**config.mk**
```make
export PLATFORM = asap7
export DESIGN_NAME = prog_loader
export DESIGN_NICKNAME = d
export VERILOG_FILES = /design/src/rtl/prog_loader_pkg.sv /design/src/rtl/prog_ram.sv /design/src/rtl/prog_loader.sv
export SDC_FILE = /design/constraint.sdc
export NUM_CORES = 1
export LEC_CHECK = 0
export ABC_AREA = 1
export CORE_MARGIN = 1
export CORE_UTILIZATION = 35
export CORNER = TC
export DETAILED_ROUTE_END_ITERATION = 8
export DONT_BUFFER_PORTS = 1
export SYNTH_ARGS = -nofsm -noshare
export SYNTH_HDL_FRONTEND = slang
export SYNTH_SLANG_ARGS = --single-unit
export TNS_END_PERCENT = 10
```
**constraint.sdc**
```tcl
# times in ps, capacitances in fF
create_clock -name clk -period 250 [get_ports clk]
set_clock_uncertainty 5 [all_clocks]
set_input_delay 25 -clock clk [delete_from_list [all_inputs] [get_ports clk]]
set_output_delay 25 -clock clk [all_outputs]
set_load 0.5 [all_outputs]
```
**src/rtl/prog_loader_pkg.sv**
```systemverilog
// Shared constants and state encoding for the program loader and its neighbours
// (mother_board, cpu).
package prog_loader_pkg;

  localparam int DEF_ADDR_W = 4;
  localparam int DEF_DATA_W = 8;

  typedef enum logic {
    ST_LOAD = 1'b0,
    ST_RUN  = 1'b1
  } state_e;

endpackage

```
**src/rtl/prog_ram.sv**
```systemverilog
// Program RAM: one synchronous write port, one asynchronous read port.
module prog_ram
  import prog_loader_pkg::*;
#(
  parameter int ADDR_W = DEF_ADDR_W,
  parameter int DATA_W = DEF_DATA_W
) (
  input  logic              clk,
  input  logic              we,
  input  logic [ADDR_W-1:0] waddr,
  input  logic [DATA_W-1:0] wdata,
  input  logic [ADDR_W-1:0] raddr,
  output logic [DATA_W-1:0] rdata
);

  localparam int DEPTH = 2 ** ADDR_W;

  logic [DATA_W-1:0] mem [DEPTH];

  // NOTE: storage has no reset; stale words are hidden by the loader's word count.
  always_ff @(posedge clk) begin
    if (we) mem[waddr] <= wdata;
  end

  assign rdata = mem[raddr];

endmodule

```
**src/rtl/prog_loader.sv**
```systemverilog
// Downloads a program over a valid/ready port into prog_ram, holds the CPU in
// reset while loading, then serves combinational instruction fetches.
module prog_loader
  import prog_loader_pkg::*;
#(
  parameter int ADDR_W = DEF_ADDR_W,
  parameter int DATA_W = DEF_DATA_W
) (
  input  logic              clk,
  input  logic              reset,
  input  logic              ld_valid,
  input  logic [DATA_W-1:0] ld_data,
  input  logic              ld_last,
  output logic              ld_ready,
  input  logic              reload,
  input  logic [ADDR_W-1:0] cpu_addr,
  output logic [DATA_W-1:0] cpu_data,
  output logic              cpu_hold,
  output logic              load_done,
  output logic [ADDR_W:0]   word_cnt,
  output logic              err
);

  localparam int DEPTH = 2 ** ADDR_W;

  state_e            state_q, state_d;
  logic [ADDR_W-1:0] wr_ptr_q, wr_ptr_d;
  logic [ADDR_W:0]   word_cnt_q, word_cnt_d;
  logic              err_q, err_d;
  logic              xfer;
  logic              addr_loaded;
  logic [DATA_W-1:0] ram_rdata;

  assign xfer = ld_valid && (state_q == ST_LOAD);

  // NOTE: non-blocking assignments so every register samples pre-edge values.
  always_ff @(posedge clk or posedge reset) begin
    if (reset) begin
      state_q    <= ST_LOAD;
      wr_ptr_q   <= '0;
      word_cnt_q <= '0;
      err_q      <= 1'b0;
    end else begin
      state_q    <= state_d;
      wr_ptr_q   <= wr_ptr_d;
      word_cnt_q <= word_cnt_d;
      err_q      <= err_d;
    end
  end

  always_comb begin
    // NOTE: hold-value defaults first so no path leaves a variable unassigned (no latches).
    state_d    = state_q;
    wr_ptr_d   = wr_ptr_q;
    word_cnt_d = word_cnt_q;
    err_d      = err_q;
    case (state_q)
      ST_LOAD: begin
        if (xfer) begin
          wr_ptr_d   = wr_ptr_q + ADDR_W'(1);
          word_cnt_d = word_cnt_q + (ADDR_W + 1)'(1);
          if (ld_last) begin
            state_d = ST_RUN;
          end else if (wr_ptr_q == ADDR_W'(DEPTH - 1)) begin
            // Memory full without a last marker: run what we have and flag it.
            state_d    = ST_RUN;
            err_d      = 1'b1;
            word_cnt_d = (ADDR_W + 1)'(DEPTH);
          end
        end
      end
      ST_RUN: begin
        if (reload) begin
          state_d    = ST_LOAD;
          wr_ptr_d   = '0;
          word_cnt_d = '0;
          err_d      = 1'b0;
        end
      end
    endcase
  end

  prog_ram #(
    .ADDR_W (ADDR_W),
    .DATA_W (DATA_W)
  ) u_ram (
    .clk   (clk),
    .we    (xfer),
    .waddr (wr_ptr_q),
    .wdata (ld_data),
    .raddr (cpu_addr),
    .rdata (ram_rdata)
  );

  // Locations beyond the current program read as zero, the CPU's NOP-like default.
  assign addr_loaded = ({1'b0, cpu_addr} < word_cnt_q);
  assign cpu_data    = (state_q == ST_RUN && addr_loaded) ? ram_rdata : '0;

  assign ld_ready  = (state_q == ST_LOAD);
  assign cpu_hold  = (state_q == ST_LOAD);
  assign load_done = (state_q == ST_RUN);
  assign word_cnt  = word_cnt_q;
  assign err       = err_q;

endmodule

```
**asap7_excerpts/config.mk**
```make
# Excerpt of asap7/config.mk
# The design's config.mk overrides what is set with ?=.
export DONT_USE_CELLS          = *x1p*_ASAP7* *xp*_ASAP7*
export DONT_USE_CELLS          += SDF* ICG*
export IO_PLACER_H             ?= M4
export IO_PLACER_V             ?= M5
export MIN_ROUTING_LAYER       ?= M2
export MIN_CLK_ROUTING_LAYER   ?= M4
export MAX_ROUTING_LAYER       ?= M7
```
**asap7_excerpts/tech.lef**
```lef
# Excerpt of asap7/lef/asap7_tech_1x_201209.lef
LAYER M2
  TYPE ROUTING ;
  DIRECTION HORIZONTAL ;
  WIDTH 0.018 ;
  PITCH 0.045 0.036 ;
END M2
LAYER M3
  TYPE ROUTING ;
  DIRECTION VERTICAL ;
  PITCH 0.036 ;
  WIDTH 0.018 ;
END M3
LAYER M4
  TYPE ROUTING ;
  DIRECTION HORIZONTAL ;
  PITCH 0.048 ;
  WIDTH 0.024 ;
END M4
LAYER M5
  TYPE ROUTING ;
  DIRECTION VERTICAL ;
  PITCH 0.048 ;
  WIDTH 0.024 ;
END M5
LAYER M6
  TYPE ROUTING ;
  DIRECTION HORIZONTAL ;
  PITCH 0.064 ;
  WIDTH 0.032 ;
END M6
LAYER M7
  TYPE ROUTING ;
  DIRECTION VERTICAL ;
  PITCH 0.064 ;
  WIDTH 0.032 ;
  TYPE ROUTING ;
  DIRECTION VERTICAL ;
END M7
# Excerpt of asap7/lef/asap7sc7p5t_28_R_1x_220121a.lef
SITE asap7sc7p5t
  CLASS CORE ;
  SIZE 0.054 BY 0.270 ;
END asap7sc7p5t
```
**asap7_excerpts/setRC.tcl**
```tcl
# Excerpt of asap7/setRC.tcl
# Resistance in kohm and capacitance in fF, per um of wire. Final timing uses extracted values instead.
set_layer_rc -layer M2 -resistance 4.62311E-02 -capacitance 1.84542E-01
set_layer_rc -layer M3 -resistance 3.63251E-02 -capacitance 1.53955E-01
set_layer_rc -layer M4 -resistance 2.03083E-02 -capacitance 1.89434E-01
set_layer_rc -layer M5 -resistance 1.93005E-02 -capacitance 1.71593E-01
set_layer_rc -layer M6 -resistance 1.18619E-02 -capacitance 1.76146E-01
set_layer_rc -layer M7 -resistance 1.25311E-02 -capacitance 1.47030E-01
set_wire_rc -signal -resistance 3.23151E-02 -capacitance 1.73323E-01
set_wire_rc -clock -resistance 5.13971E-02 -capacitance 1.44549E-01
```
**asap7_excerpts/cells.lib**
```liberty
/* Excerpt of the cell library that the flow read, with its values unchanged. It holds, for a
   selection of cell families, the type with the most instances after synthesis of run 1. It also
   covers part of the worst setup path after synthesis of run 1. Delay tables are given for some
   arcs of that path, cut to the rows and columns near its slews and loads. Of an arc's conditions,
   only those that set its delay on the path are kept. The other tables are samples, cut to their
   first index points. All files have the units and conditions of the first. Other cells, attributes
   and tables are omitted. */
/* asap7/lib/NLDM/asap7sc7p5t_AO_RVT_TT_nldm_211120.lib.gz */
library (asap7sc7p5t_AO_RVT_TT_nldm_211120) {
  delay_model : table_lookup;
  capacitive_load_unit (1,ff);
  leakage_power_unit : "1pW";
  time_unit : "1ps";
  voltage_unit : "1V";
  nom_temperature : 25;
  nom_voltage : 0.7;
  operating_conditions (PVT_0P7V_25C) {
    process : 1;
    temperature : 25;
    voltage : 0.7;
  }
  lu_table_template (delay_template_7x7_x1) {
    variable_1 : input_net_transition;
    variable_2 : total_output_net_capacitance;
  }
  power_lut_template (power_template_7x7_x1) {
    variable_1 : input_transition_time;
    variable_2 : total_output_net_capacitance;
  }
  cell (AO21x2_ASAP7_75t_R) {
    area : 0.10206;
    pin (Y) {
      direction : output;
      function : "(A1 * A2) + (B)";
      timing () {
        related_pin : "B";
        timing_sense : positive_unate;
        timing_type : combinational;
        when : "(!A1 * A2)";
        cell_rise (delay_template_7x7_x1) {
          index_1 ("5, 10, 20");
          index_2 ("1.44, 2.88, 5.76");
          values ( \
            "15.6328, 18.9114, 24.8906", \
            "17.4474, 20.7418, 26.7015", \
            "20.6927, 23.9607, 29.9539" \
          );
        }
      }
    }
    pin (A1) {
      direction : input;
      capacitance : 0.556339;
    }
    pin (A2) {
      direction : input;
      capacitance : 0.5718;
    }
    pin (B) {
      direction : input;
      capacitance : 0.572446;
    }
  }
  cell (AOI21x1_ASAP7_75t_R) {
    area : 0.11664;
    leakage_power () {
      value : 126.959;
    }
    pin (Y) {
      direction : output;
      function : "(!A1 * !B) + (!A2 * !B)";
      internal_power () {
        related_pin : "B";
        when : "(!A1 * !A2)";
        rise_power (power_template_7x7_x1) {
          index_1 ("5, 10");
          index_2 ("0.36, 0.72");
          values ( \
            "0.253657, 0.257604", \
            "0.247912, 0.252821" \
          );
        }
      }
    }
    pin (A1) {
      direction : input;
      capacitance : 1.11252;
    }
    pin (A2) {
      direction : input;
      capacitance : 0.963289;
    }
    pin (B) {
      direction : input;
      capacitance : 1.13437;
    }
  }
}
/* asap7/lib/NLDM/asap7sc7p5t_INVBUF_RVT_TT_nldm_220122.lib.gz */
library (asap7sc7p5t_INVBUF_RVT_TT_nldm_211120) {
  lu_table_template (delay_template_7x7_x1) {
    variable_1 : input_net_transition;
    variable_2 : total_output_net_capacitance;
  }
  cell (BUFx6f_ASAP7_75t_R) {
    area : 0.1458;
    pin (Y) {
      direction : output;
      function : "A";
      timing () {
        related_pin : "A";
        timing_sense : positive_unate;
        timing_type : combinational;
        cell_fall (delay_template_7x7_x1) {
          index_1 ("20, 40");
          index_2 ("5.76, 11.52");
          values ( \
            "23.4789, 27.2467", \
            "29.6023, 33.501" \
          );
        }
      }
    }
    pin (A) {
      direction : input;
      capacitance : 1.20287;
    }
  }
}
/* asap7/lib/NLDM/asap7sc7p5t_OA_RVT_TT_nldm_211120.lib.gz */
library (asap7sc7p5t_OA_RVT_TT_nldm_211120) {
  cell (OAI21x1_ASAP7_75t_R) {
    area : 0.11664;
    leakage_power () {
      value : 140.085;
    }
    pin (Y) {
      direction : output;
      function : "(!A1 * !A2) + (!B)";
    }
    pin (A1) {
      direction : input;
      capacitance : 1.1124;
    }
    pin (A2) {
      direction : input;
      capacitance : 0.952497;
    }
    pin (B) {
      direction : input;
      capacitance : 1.25069;
    }
  }
}
/* asap7/lib/NLDM/asap7sc7p5t_SEQ_RVT_TT_nldm_220123.lib */
library (asap7sc7p5t_SEQ_RVT_TT_nldm_220123) {
  lu_table_template (delay_template_7x7) {
    variable_1 : input_net_transition;
    variable_2 : total_output_net_capacitance;
  }
  power_lut_template (passive_power_template_7x1) {
    variable_1 : input_transition_time;
  }
  cell (DFFASRHQNx1_ASAP7_75t_R) {
    area : 0.37908;
    pin (QN) {
      direction : output;
      function : "IQN";
      timing () {
        related_pin : "CLK";
        timing_sense : non_unate;
        timing_type : rising_edge;
        cell_fall (delay_template_7x7) {
          index_1 ("5, 10, 20");
          index_2 ("1.44, 2.88, 5.76");
          values ( \
            "58.133, 67.2161, 80.6453", \
            "59.8579, 68.9454, 82.3745", \
            "63.2169, 72.3062, 85.7377" \
          );
        }
      }
    }
    pin (CLK) {
      direction : input;
      capacitance : 0.462899;
    }
    pin (D) {
      direction : input;
      capacitance : 0.561679;
    }
    pin (RESETN) {
      direction : input;
      capacitance : 0.73979;
    }
    pin (SETN) {
      direction : input;
      capacitance : 1.07945;
    }
    ff (IQN,IQNN) {
      clear : "!SETN";
      clocked_on : "CLK";
      next_state : "!D";
      preset : "!RESETN";
    }
  }
  cell (DFFHQNx1_ASAP7_75t_R) {
    area : 0.2916;
    leakage_power () {
      value : 229.737;
    }
    pin (QN) {
      direction : output;
      function : "IQN";
    }
    pin (CLK) {
      direction : input;
      capacitance : 0.474736;
      internal_power () {
        when : "(!D * !QN)";
        fall_power (passive_power_template_7x1) {
          index_1 ("5, 10");
          values ( \
            "0.573837, 0.570405" \
          );
        }
      }
    }
    pin (D) {
      direction : input;
      capacitance : 0.558822;
    }
    ff (IQN,IQNN) {
      clocked_on : "CLK";
      next_state : "!D";
    }
  }
}
/* asap7/lib/NLDM/asap7sc7p5t_SIMPLE_RVT_TT_nldm_211120.lib.gz */
library (asap7sc7p5t_SIMPLE_RVT_TT_nldm_211120) {
  lu_table_template (delay_template_7x7_x1) {
    variable_1 : input_net_transition;
    variable_2 : total_output_net_capacitance;
  }
  cell (NAND2x1_ASAP7_75t_R) {
    area : 0.08748;
    leakage_power () {
      value : 91.2355;
    }
    pin (Y) {
      direction : output;
      function : "(!A) + (!B)";
    }
    pin (A) {
      direction : input;
      capacitance : 0.990183;
    }
    pin (B) {
      direction : input;
      capacitance : 0.990331;
    }
  }
  cell (NAND2x2_ASAP7_75t_R) {
    area : 0.1458;
    pin (Y) {
      direction : output;
      function : "(!A) + (!B)";
      timing () {
        related_pin : "A";
        timing_sense : negative_unate;
        timing_type : combinational;
        cell_rise (delay_template_7x7_x1) {
          index_1 ("40, 80");
          index_2 ("5.76, 11.52");
          values ( \
            "32.0861, 43.7188", \
            "43.8463, 58.3173" \
          );
        }
      }
      timing () {
        related_pin : "B";
        timing_sense : negative_unate;
        timing_type : combinational;
        cell_rise (delay_template_7x7_x1) {
          index_1 ("10, 20, 40");
          index_2 ("5.76, 11.52");
          values ( \
            "19.2224, 30.8196", \
            "22.8014, 34.3481", \
            "30.0821, 42.0118" \
          );
        }
      }
    }
    pin (A) {
      direction : input;
      capacitance : 1.92205;
    }
    pin (B) {
      direction : input;
      capacitance : 2.03952;
    }
  }
  cell (NOR2x1_ASAP7_75t_R) {
    area : 0.08748;
    leakage_power () {
      value : 82.0628;
    }
    pin (Y) {
      direction : output;
      function : "(!A * !B)";
      timing () {
        related_pin : "B";
        timing_sense : negative_unate;
        timing_type : combinational;
        cell_rise (delay_template_7x7_x1) {
          index_1 ("5, 10, 20");
          index_2 ("0.72, 1.44");
          values ( \
            "8.21993, 11.1629", \
            "9.71345, 12.7294", \
            "12.2779, 15.8252" \
          );
        }
      }
    }
    pin (A) {
      direction : input;
      capacitance : 1.00136;
    }
    pin (B) {
      direction : input;
      capacitance : 1.01718;
    }
  }
  cell (NOR2x2_ASAP7_75t_R) {
    area : 0.1458;
    pin (Y) {
      direction : output;
      function : "(!A * !B)";
      timing () {
        related_pin : "B";
        timing_sense : negative_unate;
        timing_type : combinational;
        cell_fall (delay_template_7x7_x1) {
          index_1 ("40, 80");
          index_2 ("2.88, 5.76, 11.52, 23.04");
          values ( \
            "19.7415, 26.3428, 36.6075, 55.2911", \
            "26.1443, 35.2838, 48.8873, 69.9344" \
          );
        }
      }
    }
    pin (A) {
      direction : input;
      capacitance : 1.93079;
    }
    pin (B) {
      direction : input;
      capacitance : 2.05083;
    }
  }
}
```
* The excerpt's cells in the synthesized netlist of run 1 *
instances and area
  cell                           count  area (um^2)
  DFFHQNx1                       128    37.325
  NAND2x1                        115    10.060
  AOI21x1                        102    11.897
  NOR2x1                         88     7.698
  OAI21x1                        69     8.048
  AO21x2                         16     1.633
  NOR2x2                         14     2.041
  BUFx6f                         12     1.750
  DFFASRHQNx1                    11     4.170
  NAND2x2                        7      1.021
  types not in the excerpt (22)  224    18.721
  total                          786    104.364

* Cell delays on the worst setup path before layout of run 1 *
OpenSTA, ideal clock, no wires.

start of the path
  path kind = register to register
  clock arrival at the launching flip-flop = 0.0 ps

arcs
  cell         arc      edge in and out  input transition (ps)  fanout  load (fF)  cell delay (ps)  output arrival (ps)
  DFFASRHQNx1  CLK->QN  rise->fall       0.0                    5       4.50       73.1             73.1
  NAND2x2      A->Y     fall->rise       48.5                   6       6.92       37.0             110.1
  NOR2x2       B->Y     rise->fall       44.4                   3       4.65       24.7             134.7
  NAND2x2      B->Y     fall->rise       26.5                   4       8.20       30.1             164.9
  NOR2x2       B->Y     rise->fall       47.8                   7       7.29       31.0             195.8
  BUFx6f       A->Y     fall->fall       38.0                   10      6.59       29.5             225.4
  NOR2x1       B->Y     fall->rise       13.1                   1       0.57       9.8              235.2
  AO21x2       B->Y     rise->rise       12.8                   1       0.56       16.3             251.6

at the end point
  arrival time = 251.6 ps
  required time = 227.5 ps
  slack = -24.1 ps

==> results of run 1 <==
[layout by cell type (no fill, tap or decap), drive strengths merged, types with 11 or more instances in the layout]
cell         n
OAI21       69
NOR2       102
DFFHQN     128
BUF        101
AND2        17
AO21        91
TIEHI       11
DFFASRHQN   11
OA21        28
INV         48
AOI21      102
NAND2      122
[final cells by class]
cell class	count	area share (%)
inverter	41	1.71
multi-input combinational	546	47.8
tie	11	0.414
clock inverter	7	0.527
sequential	139	35.7
tap	126	3.16
timing repair buffer	78	6.66
clock buffer	23	4.00
[sequential cells by signal, indices dropped and copies added (netlist names)]
register   cells
err            1
load_done      1
u_ram.mem    128
word_cnt       5
wr_ptr_q       4
[power groups by stage]
stage | combinational, mW | sequential, mW | clock (mW)
floorplan | 0.791 | 1.42 | 0
global placement | 0.841 | 1.44 | 0
detailed placement | 0.849 | 1.44 | 0
CTS | 0.874 | 1.41 | 0.673
global route | 0.928 | 1.43 | 0.698
finish | 0.878 | 1.42 | 0.668
[worst register-to-register path: cells and delay by family (launching register included)]
family / cells / stage delay (ps)
buffers and inverters: 2 / 49
flip-flops: 1 / 62
AO/OA/AOI/OAI: 1 / 17
AND/OR/NAND/NOR: 5 / 120
[worst min-delay path by stage]
| stage | from | to | slack [ps] | cells past startpoint |
|---|---|---|---|---|
| finish | ld_data[1] | u_ram.mem[9][1]$_DFFE_PP_ | 6 | 4 |
| global route | reload | load_done$_DFF_PP0_ | 3 | 5 |
| CTS | reload | load_done$_DFF_PP0_ | 3 | 5 |
| detailed placement | reset | word_cnt[1]$_DFFE_PP0P_ | 29 | 1 |
| global placement | reset | word_cnt[1]$_DFFE_PP0P_ | 29 | 1 |
| floorplan | reset | err$_DFFE_PP0P_ | 22 | 1 |
[routing by layer]
metal	GRT usage (%)	share of wire (%)	vias up
M7	0	0	-
M5	1.26	1.5	0
M6	0	0	0
M4	1.84	6.3	33
M1	-	-	2659
M2	18.9	46	3675
M3	13.1	46	224
[stage by stage]
stage	worst slack, ps	hold slack [ps]
after floorplan	-22.6	21.6
after global placement	-8.34	28.7
after detailed placement	-10.8	28.8
after CTS	-55.6	3.24
after global routing	-67.5	3.38
final	-53.5	6.34
[cells by family (layout without fill, tap and decap cells)]
logic type      Yosys count  in the layout  synth area share [%]
other cells               1             11                0.0419
simple gates            251            251                  22.5
xor+xnor                  2              2                 0.307
compound gates          293            293                  30.1
buf+inv                 100            149                  7.26
flops                   139            139                  39.8
[repair_timing]
action	CTS	global route
gates cloned	0	1
endpoints found under the setup margin	72	133
resized for setup	1	10
pin swaps	30	12
hold buffers	34	0
hold endpoints to repair	149	0
setup buffers	2	1
==> metrics.md, run 1 <==
| Metric | Value |
|---|---|
| Worst R2R End | u_ram.mem[8][4]$_DFFE_PP_ |
| Leakage power | 99.1 nW |
| Cell with the most instances after synthesis | DFFHQNx1 |
| Worst Path Required | 220 ps |
| Crit path launch | word_cnt[3]$_DFFE_PP0P_ |
| Vias post-DR | 6,591 |
| Wire per inst | 2.14 um |
| Worst-path cell chain | NAND2x1, NAND3x1, NAND2x1, OAI21x1, BUFx6f, AOI21x1 |
| Hpwl dp | 1.36 mm |
| Worst path top cell family by delay | flip-flops |
| Slew Viols, Final | 0 |
| Antenna Nets Post-Route | 0 |
| Violated checks | negative setup slack |
| Crit path buf inv count | 1 |
| Worst R2R Setup Slack | -16 ps |
| Tmin final | 303 ps |
| Clock input transition at the sequential cells of the worst setup and hold paths | 16 ps |
| Drt total wl | 2.08 mm |
| Final Instance Count excl. Fillers | 971 |
| DRT M2 WL | 963 um |
| Longest Clk Path Bufs | 2 |
| Hold Crit Class | primary input to register |
| Sequential-to-total area share from yosys stat | 39.8% |
| Largest area contributor in the synthesized netlist | DFFHQNx1 |
| Top cells by area, synth | DFFHQNx1 (36%), AOI21x1 (11%), NAND2x1 (9.6%), OAI21x1 (7.7%), NOR2x1 (7.4%) |
| Layout Area Growth over Synthesis | 11.3% |
| CP startpoint kind | register |
| First-pass GRT wire length | 3.28 mm |
| Avg Vias per Cell | 6.79 |
| Clock network power share | 22.6% |
| Post-synth top flop | DFFHQNx1 |
| Max Fanout on Critical Path | 8 |
| Placeable Area | 293 um2 |
| Diode count | 0 |
| Mapped Area | 104 um2 |
| Setup total negative slack | -1239 ps |
| Synth unique cells | 32 |
| FF/Latch Area | 41.5 um2 |
| RSZ-0062 raised after global routing | true |
| Critical Path Sink | cpu_data[3] |
| Drt first-iter violations | 112 |
| Critical path type | register to output pin |
| Stages on worst setup path | 6 |
| M3 wire len | 951 um |
| Vias in the first global route | 5,949 |
| Sequential share of power | 47.8% |
| Synth top area share | 35.8% |
| Skew-Pair Late Insertion Delay | 84 ps |
| Initial core utilization | 35.6% |
| YS warnings | 1 |
| Fillers | 1,403 |
| Share of post-route cells with drive strength above 1 | 24.4% |
| Cell-internal power | 2.04 mW |
| Power Dens Cells | 25,500 nW/um2 |
| Psw | 0.918 mW |
| Global Route Usage Sum | 7.17% |
| Commonest cells in the netlist | DFFHQNx1 (128), NAND2x1 (115), AOI21x1 (102) |
| Setup ws final | -53.5 ps |
| Comb pwr share | 29.6% |
| I/O pin count | 34 |
| Die Span X | 19.3 um |
| Area of the multi-input gates | 55.5 um2 |
| Root Buffer | BUFx4 |
| Design Power | 2.96 mW |
| Most used cell, CP | NAND2x1 |
| Placed cell area | 107 um2 |
| Setup violators final | 104 |
| Slowest cell on crit path | DFFASRHQNx1 |
| Number of buffers created by CTS | 17 |
| Routed wl M4 | 131 um |
| Outcome | complete, but fails checks |
| CTS tree | built |
| Congestion Overflow GR | 0 |
| Mapped Avg Cell Area | 0.133 um2 |
| Largest net degree at the start of global routing | 73 |
| FP Rows | 63 |
| Clock sinks | 139 |
| Fin util | 39.6% |
| Slew @ Worst Pin | 131 ps |
| Die Span Y | 19.3 um |
| Max Clock Freq | 3290 MHz |
| IR drop worst, VDD | 7320 uV |
| Seq cells post-synth | 139 |
| Inst Count DP | 903 |
| CP endpoint kind | output pin |
| Die area | 371 um2 |
| Detailed Routing Iterations Pass 1 | 3 |
| IO Port Bufs | 0 |
| Post-Synthesis Cells | 786 |
| Worst reg2reg path depth | 8 |
| DRC violations left | 0 |
| Max-cap violations | 0 |
| Net Sw Frac | 31.0% |
| Slowest cell delay on critical path | 71 ps |
| FF-to-FF Start | load_done$_DFF_PP0_ |
| Tcrit/Tclk final | 121% |
| Asr flop ratio synth | 7.91% |
| Final Cell Area | 116 um2 |
| Final hold vios | 0 |
| H-tree levels | 4 |
| Max-Slew Margin vs Limit | 59.2% |
| Layout Nets | 851 |
| Worst path arrival time | 274 ps |
| RD Place Congestion | 0.543 |
No activity file was read; power rests on OpenSTA's default activity.
==> run 2: changes to the inputs <==
--- a/constraint.sdc
+++ b/constraint.sdc
@@ -5,2 +5,2 @@
 set_output_delay 25 -clock clk [all_outputs]
-set_load 0.5 [all_outputs]
+set_load 1 [all_outputs]
==> metrics.md, run 2 (synthesis results as in run 1) <==
| Metric | Value |
|---|---|
| DRC violations left | 0 (unchanged) |
| IO Port Bufs | 0 (unchanged) |
| Drt total wl | 2.13 mm (was 2.08 mm) |
| Wire per inst | 2.17 um (was 2.14 um) |
| Clock sinks | 139 (unchanged) |
| Layout Area Growth over Synthesis | 13.2% (was 11.3%) |
| Worst Path Required | 220 ps (about the same) |
| Number of buffers created by CTS | 17 (unchanged) |
| Avg Vias per Cell | 6.83 (was 6.79) |
| Worst path arrival time | 273 ps (was 274 ps) |
| Die Span Y | 19.3 um (unchanged) |
| Tcrit/Tclk final | 121% (about the same) |
| Tmin final | 303 ps (about the same) |
| CTS tree | built (unchanged) |
| Global Route Usage Sum | 7.25% (was 7.17%) |
| IR drop worst, VDD | 8090 uV (was 7320 uV) |
| Largest register by flop count | u_ram.mem (unchanged) |
| Placeable Area | 293 um2 (unchanged) |
| Slew @ Worst Pin | 131 ps (about the same) |
| I/O pin count | 34 (unchanged) |
| Worst R2R End | u_ram.mem[8][1]$_DFFE_PP_ (was u_ram.mem[8][4]$_DFFE_PP_) |
| Most common cell after layout, fill and taps aside | DFFHQNx1 (unchanged) |
| CP endpoint kind | output pin (unchanged) |
| Outcome | complete, but fails checks (unchanged) |
| Detailed Routing Iterations Pass 1 | 4 (was 3) |
| Max-cap violations | 0 (unchanged) |
| Vias post-DR | 6,684 (was 6,591) |
| Drt first-iter violations | 99 (was 112) |
| Slew Viols, Final | 0 (unchanged) |
| Inst Count DP | 904 (was 903) |
| H-tree levels | 4 (unchanged) |
| RSZ-0062 raised after global routing | true (unchanged) |
| Die Span X | 19.3 um (unchanged) |
| Root Buffer | BUFx4 (unchanged) |
| Power Dens Cells | 26,200 nW/um2 (was 25,500 nW/um2) |
| Worst R2R Setup Slack | -25 ps (was -16 ps) |
| Hold Path Origin | ld_data[0] (was ld_data[1]) |
| Largest net degree at the start of global routing | 73 (unchanged) |
| Max Fanout on Critical Path | 8 (unchanged) |
| Longest Clk Path Bufs | 2 (unchanged) |
| Diode count | 0 (unchanged) |
| Routed wl M4 | 132 um (was 131 um) |
| Min-Delay Path Depth | 3 (was 4) |
| Setup ws final | -53.5 ps (about the same) |
| Critical path type | register to output pin (unchanged) |
| Share of post-route cells with drive strength above 1 | 25.0% (was 24.4%) |
| Initial core utilization | 35.6% (unchanged) |
| Leakage power | 103 nW (was 99.1 nW) |
| Antenna Nets Post-Route | 0 (unchanged) |
| Violated checks | negative setup slack (unchanged) |
| Hold Crit Class | primary input to register (unchanged) |
| Hpwl dp | 1.38 mm (was 1.36 mm) |
| FF-to-FF Start | load_done$_DFF_PP0_ (unchanged) |
| Congestion Overflow GR | 0 (unchanged) |
| Layout Nets | 857 (was 851) |
| DRT M2 WL | 990 um (was 963 um) |
| RD Place Congestion | 0.542 (was 0.543) |
| Worst reg2reg path depth | 8 (unchanged) |
| CP startpoint kind | register (unchanged) |
| Die area | 371 um2 (unchanged) |
| Largest register FFs | 128 (unchanged) |
| Setup total negative slack | -1528 ps (was -1239 ps) |
| Hold EP | u_ram.mem[8][0]$_DFFE_PP_ (was u_ram.mem[9][1]$_DFFE_PP_) |
| First-pass GRT wire length | 3.30 mm (was 3.28 mm) |
| Most frequent cells in the layout | DFFHQNx1 (128), NAND2x1 (115), AOI21x1 (102) (was DFFHQNx1 (128), NAND2x1 (114), AOI21x1 (102)) |
| M3 wire len | 973 um (was 951 um) |
| Clock input transition at the sequential cells of the worst setup and hold paths | 16 ps (about the same) |
| Top routing layer used | M5 (unchanged) |
| Max Clock Freq | 3290 MHz (about the same) |
| FP Rows | 63 (unchanged) |
| Vias in the first global route | 6,077 (was 5,949) |
| Max-Slew Margin vs Limit | 59.1% (was 59.2%) |
| Final Instance Count excl. Fillers | 978 (was 971) |
| Setup violators final | 100 (was 104) |
| Final hold vios | 0 (unchanged) |
| Skew-Pair Late Insertion Delay | 84 ps (about the same) |
-- run 2: final cells by class --
cell class	count	area, um2
flip-flops and latches	139	41.5
multi-input cells	546	55.4
clock buffers	27	6.08
inverters	41	2.00
tie cells	11	0.481
repair buffers	84	8.65
clock inverters	4	0.321
well taps	126	3.67
fillers	1401	175
-- run 2: timing repair --
item	in CTS	in global routing
setup buffers	1	7
hold endpoints to repair	150	0
hold buffers	34	0
resized for setup	3	9
pin swaps	19	17
gates cloned	0	1
endpoints found under the setup margin	73	112
-- run 2: report_power, final --
part	total (mW)	leakage [nW]	switching, mW	internal (mW)
registers	1.41	30.2	0.235	1.18
logic	0.894	63.2	0.417	0.477
clock network	0.790	9.58	0.273	0.517
-- run 2: per-stage QoR --
stage	setup WS [ps]	utilization (%)	total power, mW	area (um2)	hold WS [ps]
2_1_floorplan	-26.1	-	2.21	105	21.6
3_3_place_gp	-6.32	36.7	2.29	108	28.7
3_5_place_dp	-11.2	36.7	2.29	108	29.2
4_1_cts	-56.5	39.8	3.09	117	5.41
5_1_grt	-68.7	40.3	3.20	118	3.33
6_report	-53.5	40.3	3.10	118	6.14
-- run 2: how the worst max path moves through the flow --
stage	start	endpoint	slack, ps	cells past startpoint
2_1_floorplan	load_done$_DFF_PP0_	u_ram.mem[0][5]$_DFFE_PP_	-26	7
3_3_place_gp	load_done$_DFF_PP0_	u_ram.mem[8][7]$_DFFE_PP_	-6	6
3_5_place_dp	load_done$_DFF_PP0_	u_ram.mem[8][7]$_DFFE_PP_	-11	6
4_1_cts	word_cnt[2]$_DFFE_PP0P_	cpu_data[4]	-56	6
5_1_grt	word_cnt[2]$_DFFE_PP0P_	cpu_data[3]	-69	6
6_report	word_cnt[3]$_DFFE_PP0P_	cpu_data[4]	-53	6
-- run 2: routing by layer --
layer / vias up / global-route usage (%)
M6: 0 / 0
M4: 32 / 1.89
M5: 0 / 1.52
M7: - / 0
M2: 3727 / 18.7
M1: 2672 / -
M3: 253 / 13.4
-- run 2: critical path, cell delays in order, from the launching register on --
cell and delay (ps):
DFFASRHQNx1 70, NAND2x1 28, NAND3x1 15, NAND2x1 15
OAI21x1 12, BUFx6f 26, AOI21x1 20
==> run 3: changes to the inputs <==
Settings changed: CTS_BUF_LIST from default to BUFx2_ASAP7_75t_R BUFx4_ASAP7_75t_R BUFx8_ASAP7_75t_R, MAX_ROUTING_LAYER from default to M5.
==> metrics.md, run 3 (synthesis results as in run 1) <==
| Metric | Value |
|---|---|
| Outcome | complete, but fails checks (unchanged) |
| Violated checks | negative setup slack (unchanged) |
| M3 wire len | 948 um (was 973 um) |
| Vias post-DR | 6,616 (was 6,684) |
| Most common cell after layout, fill and taps aside | DFFHQNx1 (unchanged) |
| Most frequent cells in the layout | DFFHQNx1 (128), NAND2x1 (115), AOI21x1 (102) (unchanged) |
| Comb pwr share | 31.2% (was 28.9%) |
| Worst reg2reg path depth | 7 (was 8) |
| Worst R2R End | u_ram.mem[0][6]$_DFFE_PP_ (was u_ram.mem[8][1]$_DFFE_PP_) |
| Largest net degree at the start of global routing | 73 (unchanged) |
| FF-to-FF Start | load_done$_DFF_PP0_ (unchanged) |
| Hold Crit Class | primary input to register (unchanged) |
| CP endpoint kind | output pin (unchanged) |
| Max Clock Freq | 3290 MHz (about the same) |
| Skew-Pair Late Insertion Delay | 82 ps (was 84 ps) |
| Worst Path Required | 220 ps (about the same) |
| RD Place Congestion | 0.588 (was 0.542) |
| Tmin final | 304 ps (was 303 ps) |
| I/O pin count | 34 (unchanged) |
| Layout Area Growth over Synthesis | 10.7% (was 13.2%) |
| Final Cell Area | 116 um2 (was 118 um2) |
| Stages on worst setup path | 6 (unchanged) |
| Die Span Y | 19.3 um (unchanged) |
| DRT M2 WL | 986 um (was 990 um) |
| Clock network power share | 19.3% (was 25.5%) |
| Die area | 371 um2 (unchanged) |
| Clock input transition at the sequential cells of the worst setup and hold paths | 20 ps (was 16 ps) |
| FF/Latch Area | 41.5 um2 (unchanged) |
| Fin util | 39.4% (was 40.3%) |
| Area of the multi-input gates | 55.3 um2 (was 55.4 um2) |
| Drt first-iter violations | 109 (was 99) |
| CP startpoint kind | register (unchanged) |
| Worst path top cell family by delay | flip-flops (unchanged) |
| Crit path buf inv count | 1 (unchanged) |
| Clock sinks | 139 (unchanged) |
| Slew Viols, Final | 0 (unchanged) |
| Power Dens Cells | 24,600 nW/um2 (was 26,200 nW/um2) |
| Detailed Routing Iterations Pass 1 | 3 (was 4) |
| Layout Nets | 852 (was 857) |
| Share of post-route cells with drive strength above 1 | 24.2% (was 25.0%) |
| Initial core utilization | 35.6% (unchanged) |
| CTS tree | built (unchanged) |
| Most used cell, CP | NAND2x1 (unchanged) |
| Final hold vios | 0 (unchanged) |
| H-tree levels | 4 (unchanged) |
| Hpwl dp | 1.38 mm (about the same) |
| Psw | 0.939 mW (was 0.924 mW) |
| Largest register by flop count | u_ram.mem (unchanged) |
| Number of buffers created by CTS | 17 (unchanged) |
| Slowest cell delay on critical path | 71 ps (was 70 ps) |
| Diode count | 0 (unchanged) |
| Placeable Area | 293 um2 (unchanged) |
| Routed wl M4 | 125 um (was 132 um) |
| Worst R2R Setup Slack | -16 ps (was -25 ps) |
| FP Rows | 63 (unchanged) |
| Die Span X | 19.3 um (unchanged) |
| Tcrit/Tclk final | 122% (was 121%) |
| Avg Vias per Cell | 6.79 (was 6.83) |
| RSZ-0062 raised after global routing | true (unchanged) |
| Root Buffer | BUFx4 (unchanged) |
| Crit path launch | word_cnt[3]$_DFFE_PP0P_ (unchanged) |
| Worst path arrival time | 274 ps (was 273 ps) |
| Longest Clk Path Bufs | 2 (unchanged) |
| First-pass GRT wire length | 3.24 mm (was 3.30 mm) |
| IR drop worst, VDD | 7770 uV (was 8090 uV) |
| Setup violators final | 98 (was 100) |
| Vias in the first global route | 5,837 (was 6,077) |
| Slowest cell on crit path | DFFASRHQNx1 (unchanged) |
| IO Port Bufs | 0 (unchanged) |
| Max Fanout on Critical Path | 8 (unchanged) |
| Congestion Overflow GR | 0 (unchanged) |
| Wire per inst | 2.15 um (was 2.17 um) |
| Largest register FFs | 128 (unchanged) |
| Sequential share of power | 49.5% (was 45.6%) |
| Critical path type | register to output pin (unchanged) |
| Antenna Nets Post-Route | 0 (unchanged) |
| Placed cell area | 108 um2 (about the same) |
| Global Route Usage Sum | 9.33% (was 7.25%) |
| Net Sw Frac | 33.0% (was 29.9%) |
| Fillers | 1,408 (was 1,401) |
| DRC violations left | 0 (unchanged) |
| Cell-internal power | 1.90 mW (was 2.17 mW) |
| Max-Slew Margin vs Limit | 59.4% (was 59.1%) |
| Setup ws final | -54.0 ps (was -53.5 ps) |
| Worst-path cell chain | NAND2x1, NAND3x1, NAND2x1, OAI21x1, BUFx6f, AOI21x1 (unchanged) |
| Max-cap violations | 0 (unchanged) |
| Leakage power | 96.0 nW (was 103 nW) |
| Slew @ Worst Pin | 130 ps (was 131 ps) |
| Critical Path Sink | cpu_data[4] (unchanged) |
| Drt total wl | 2.09 mm (was 2.13 mm) |
## run 3: cell count changes in the layout (fill, tap and decap cells not counted), moves of 3 or more
cell / previous run / this run
INVx5: 1 / 5
CKINVDCx5p33: 0 / 3
BUFx24: 4 / 0
NOR2x2: 17 / 14
BUFx10: 20 / 0
NOR2x1: 85 / 89
BUFx4f: 3 / 0
INVx4: 1 / 4
BUFx8: 0 / 16
## run 3: power groups by stage
stage / Combinational, mW / Clock, mW / Sequential, mW
global placement: 0.846 / 0 / 1.44
finish: 0.886 / 0.549 / 1.41
detailed placement: 0.854 / 0 / 1.44
global route: 0.935 / 0.579 / 1.43
CTS: 0.882 / 0.557 / 1.41
floorplan: 0.794 / 0 / 1.42
## run 3: worst min-delay path by stage
stage | cells past startpoint | endpoint | startpoint | slack, ps
2_1_floorplan | 1 | err$_DFFE_PP0P_ | reset | 22
3_3_place_gp | 1 | word_cnt[1]$_DFFE_PP0P_ | reset | 29
3_5_place_dp | 1 | word_cnt[1]$_DFFE_PP0P_ | reset | 29
4_1_cts | 3 | u_ram.mem[8][3]$_DFFE_PP_ | ld_data[3] | 8
5_1_grt | 3 | u_ram.mem[8][3]$_DFFE_PP_ | ld_data[3] | 6
6_report | 3 | u_ram.mem[8][3]$_DFFE_PP_ | ld_data[3] | 9
## run 3: metal layers
metal  track usage [%]  vias to the layer above  share of wire (%)
M3                13.2                      205                 45
M4                2.11                       32                6.0
M6                   -                        0                  0
M7                   -                        -                  0
M2                18.3                     3715                 47
M5                1.42                        0                1.4
M1                   -                     2664                  -
## run 3: what timing repair did
item                                    in CTS  in global routing
gates cloned                                 0                  1
endpoints found under the setup margin      61                119
hold buffers                                33                  0
hold endpoints to repair                   150                  0
pin swaps                                   17                 19
gates resized for setup                      5                  2
setup buffers                                1                  2
## run 3: layout make-up
class                   instances  area share, %
multi-input cells             547           47.9
flip-flops and latches        139           35.9
repair buffers                 78           6.55
well taps                     126           3.18
clock buffers                  18           2.57
inverters                      41           1.74
clock inverters                14           1.73
tie cells                      11          0.416
## run 3: tightest hold or removal path: stages
cell and delay [ps]:
BUFx2 15, BUFx2 37, AO21x1 31
## run 3: per-stage QoR
stage | TNS, ps | total power [mW] | worst slack [ps] | hold slack (ps) | instances
5_1_grt | -1864 | 2.94 | -69.8 | 5.65 | 974
3_5_place_dp | -272 | 2.29 | -10.7 | 29.2 | 905
4_1_cts | -610 | 2.85 | -60.0 | 8.17 | 971
3_3_place_gp | -147 | 2.28 | -7.86 | 28.5 | 905
2_1_floorplan | -1565 | 2.21 | -26.1 | 21.6 | 796
6_report | -1066 | 2.84 | -54.0 | 9.45 | 974
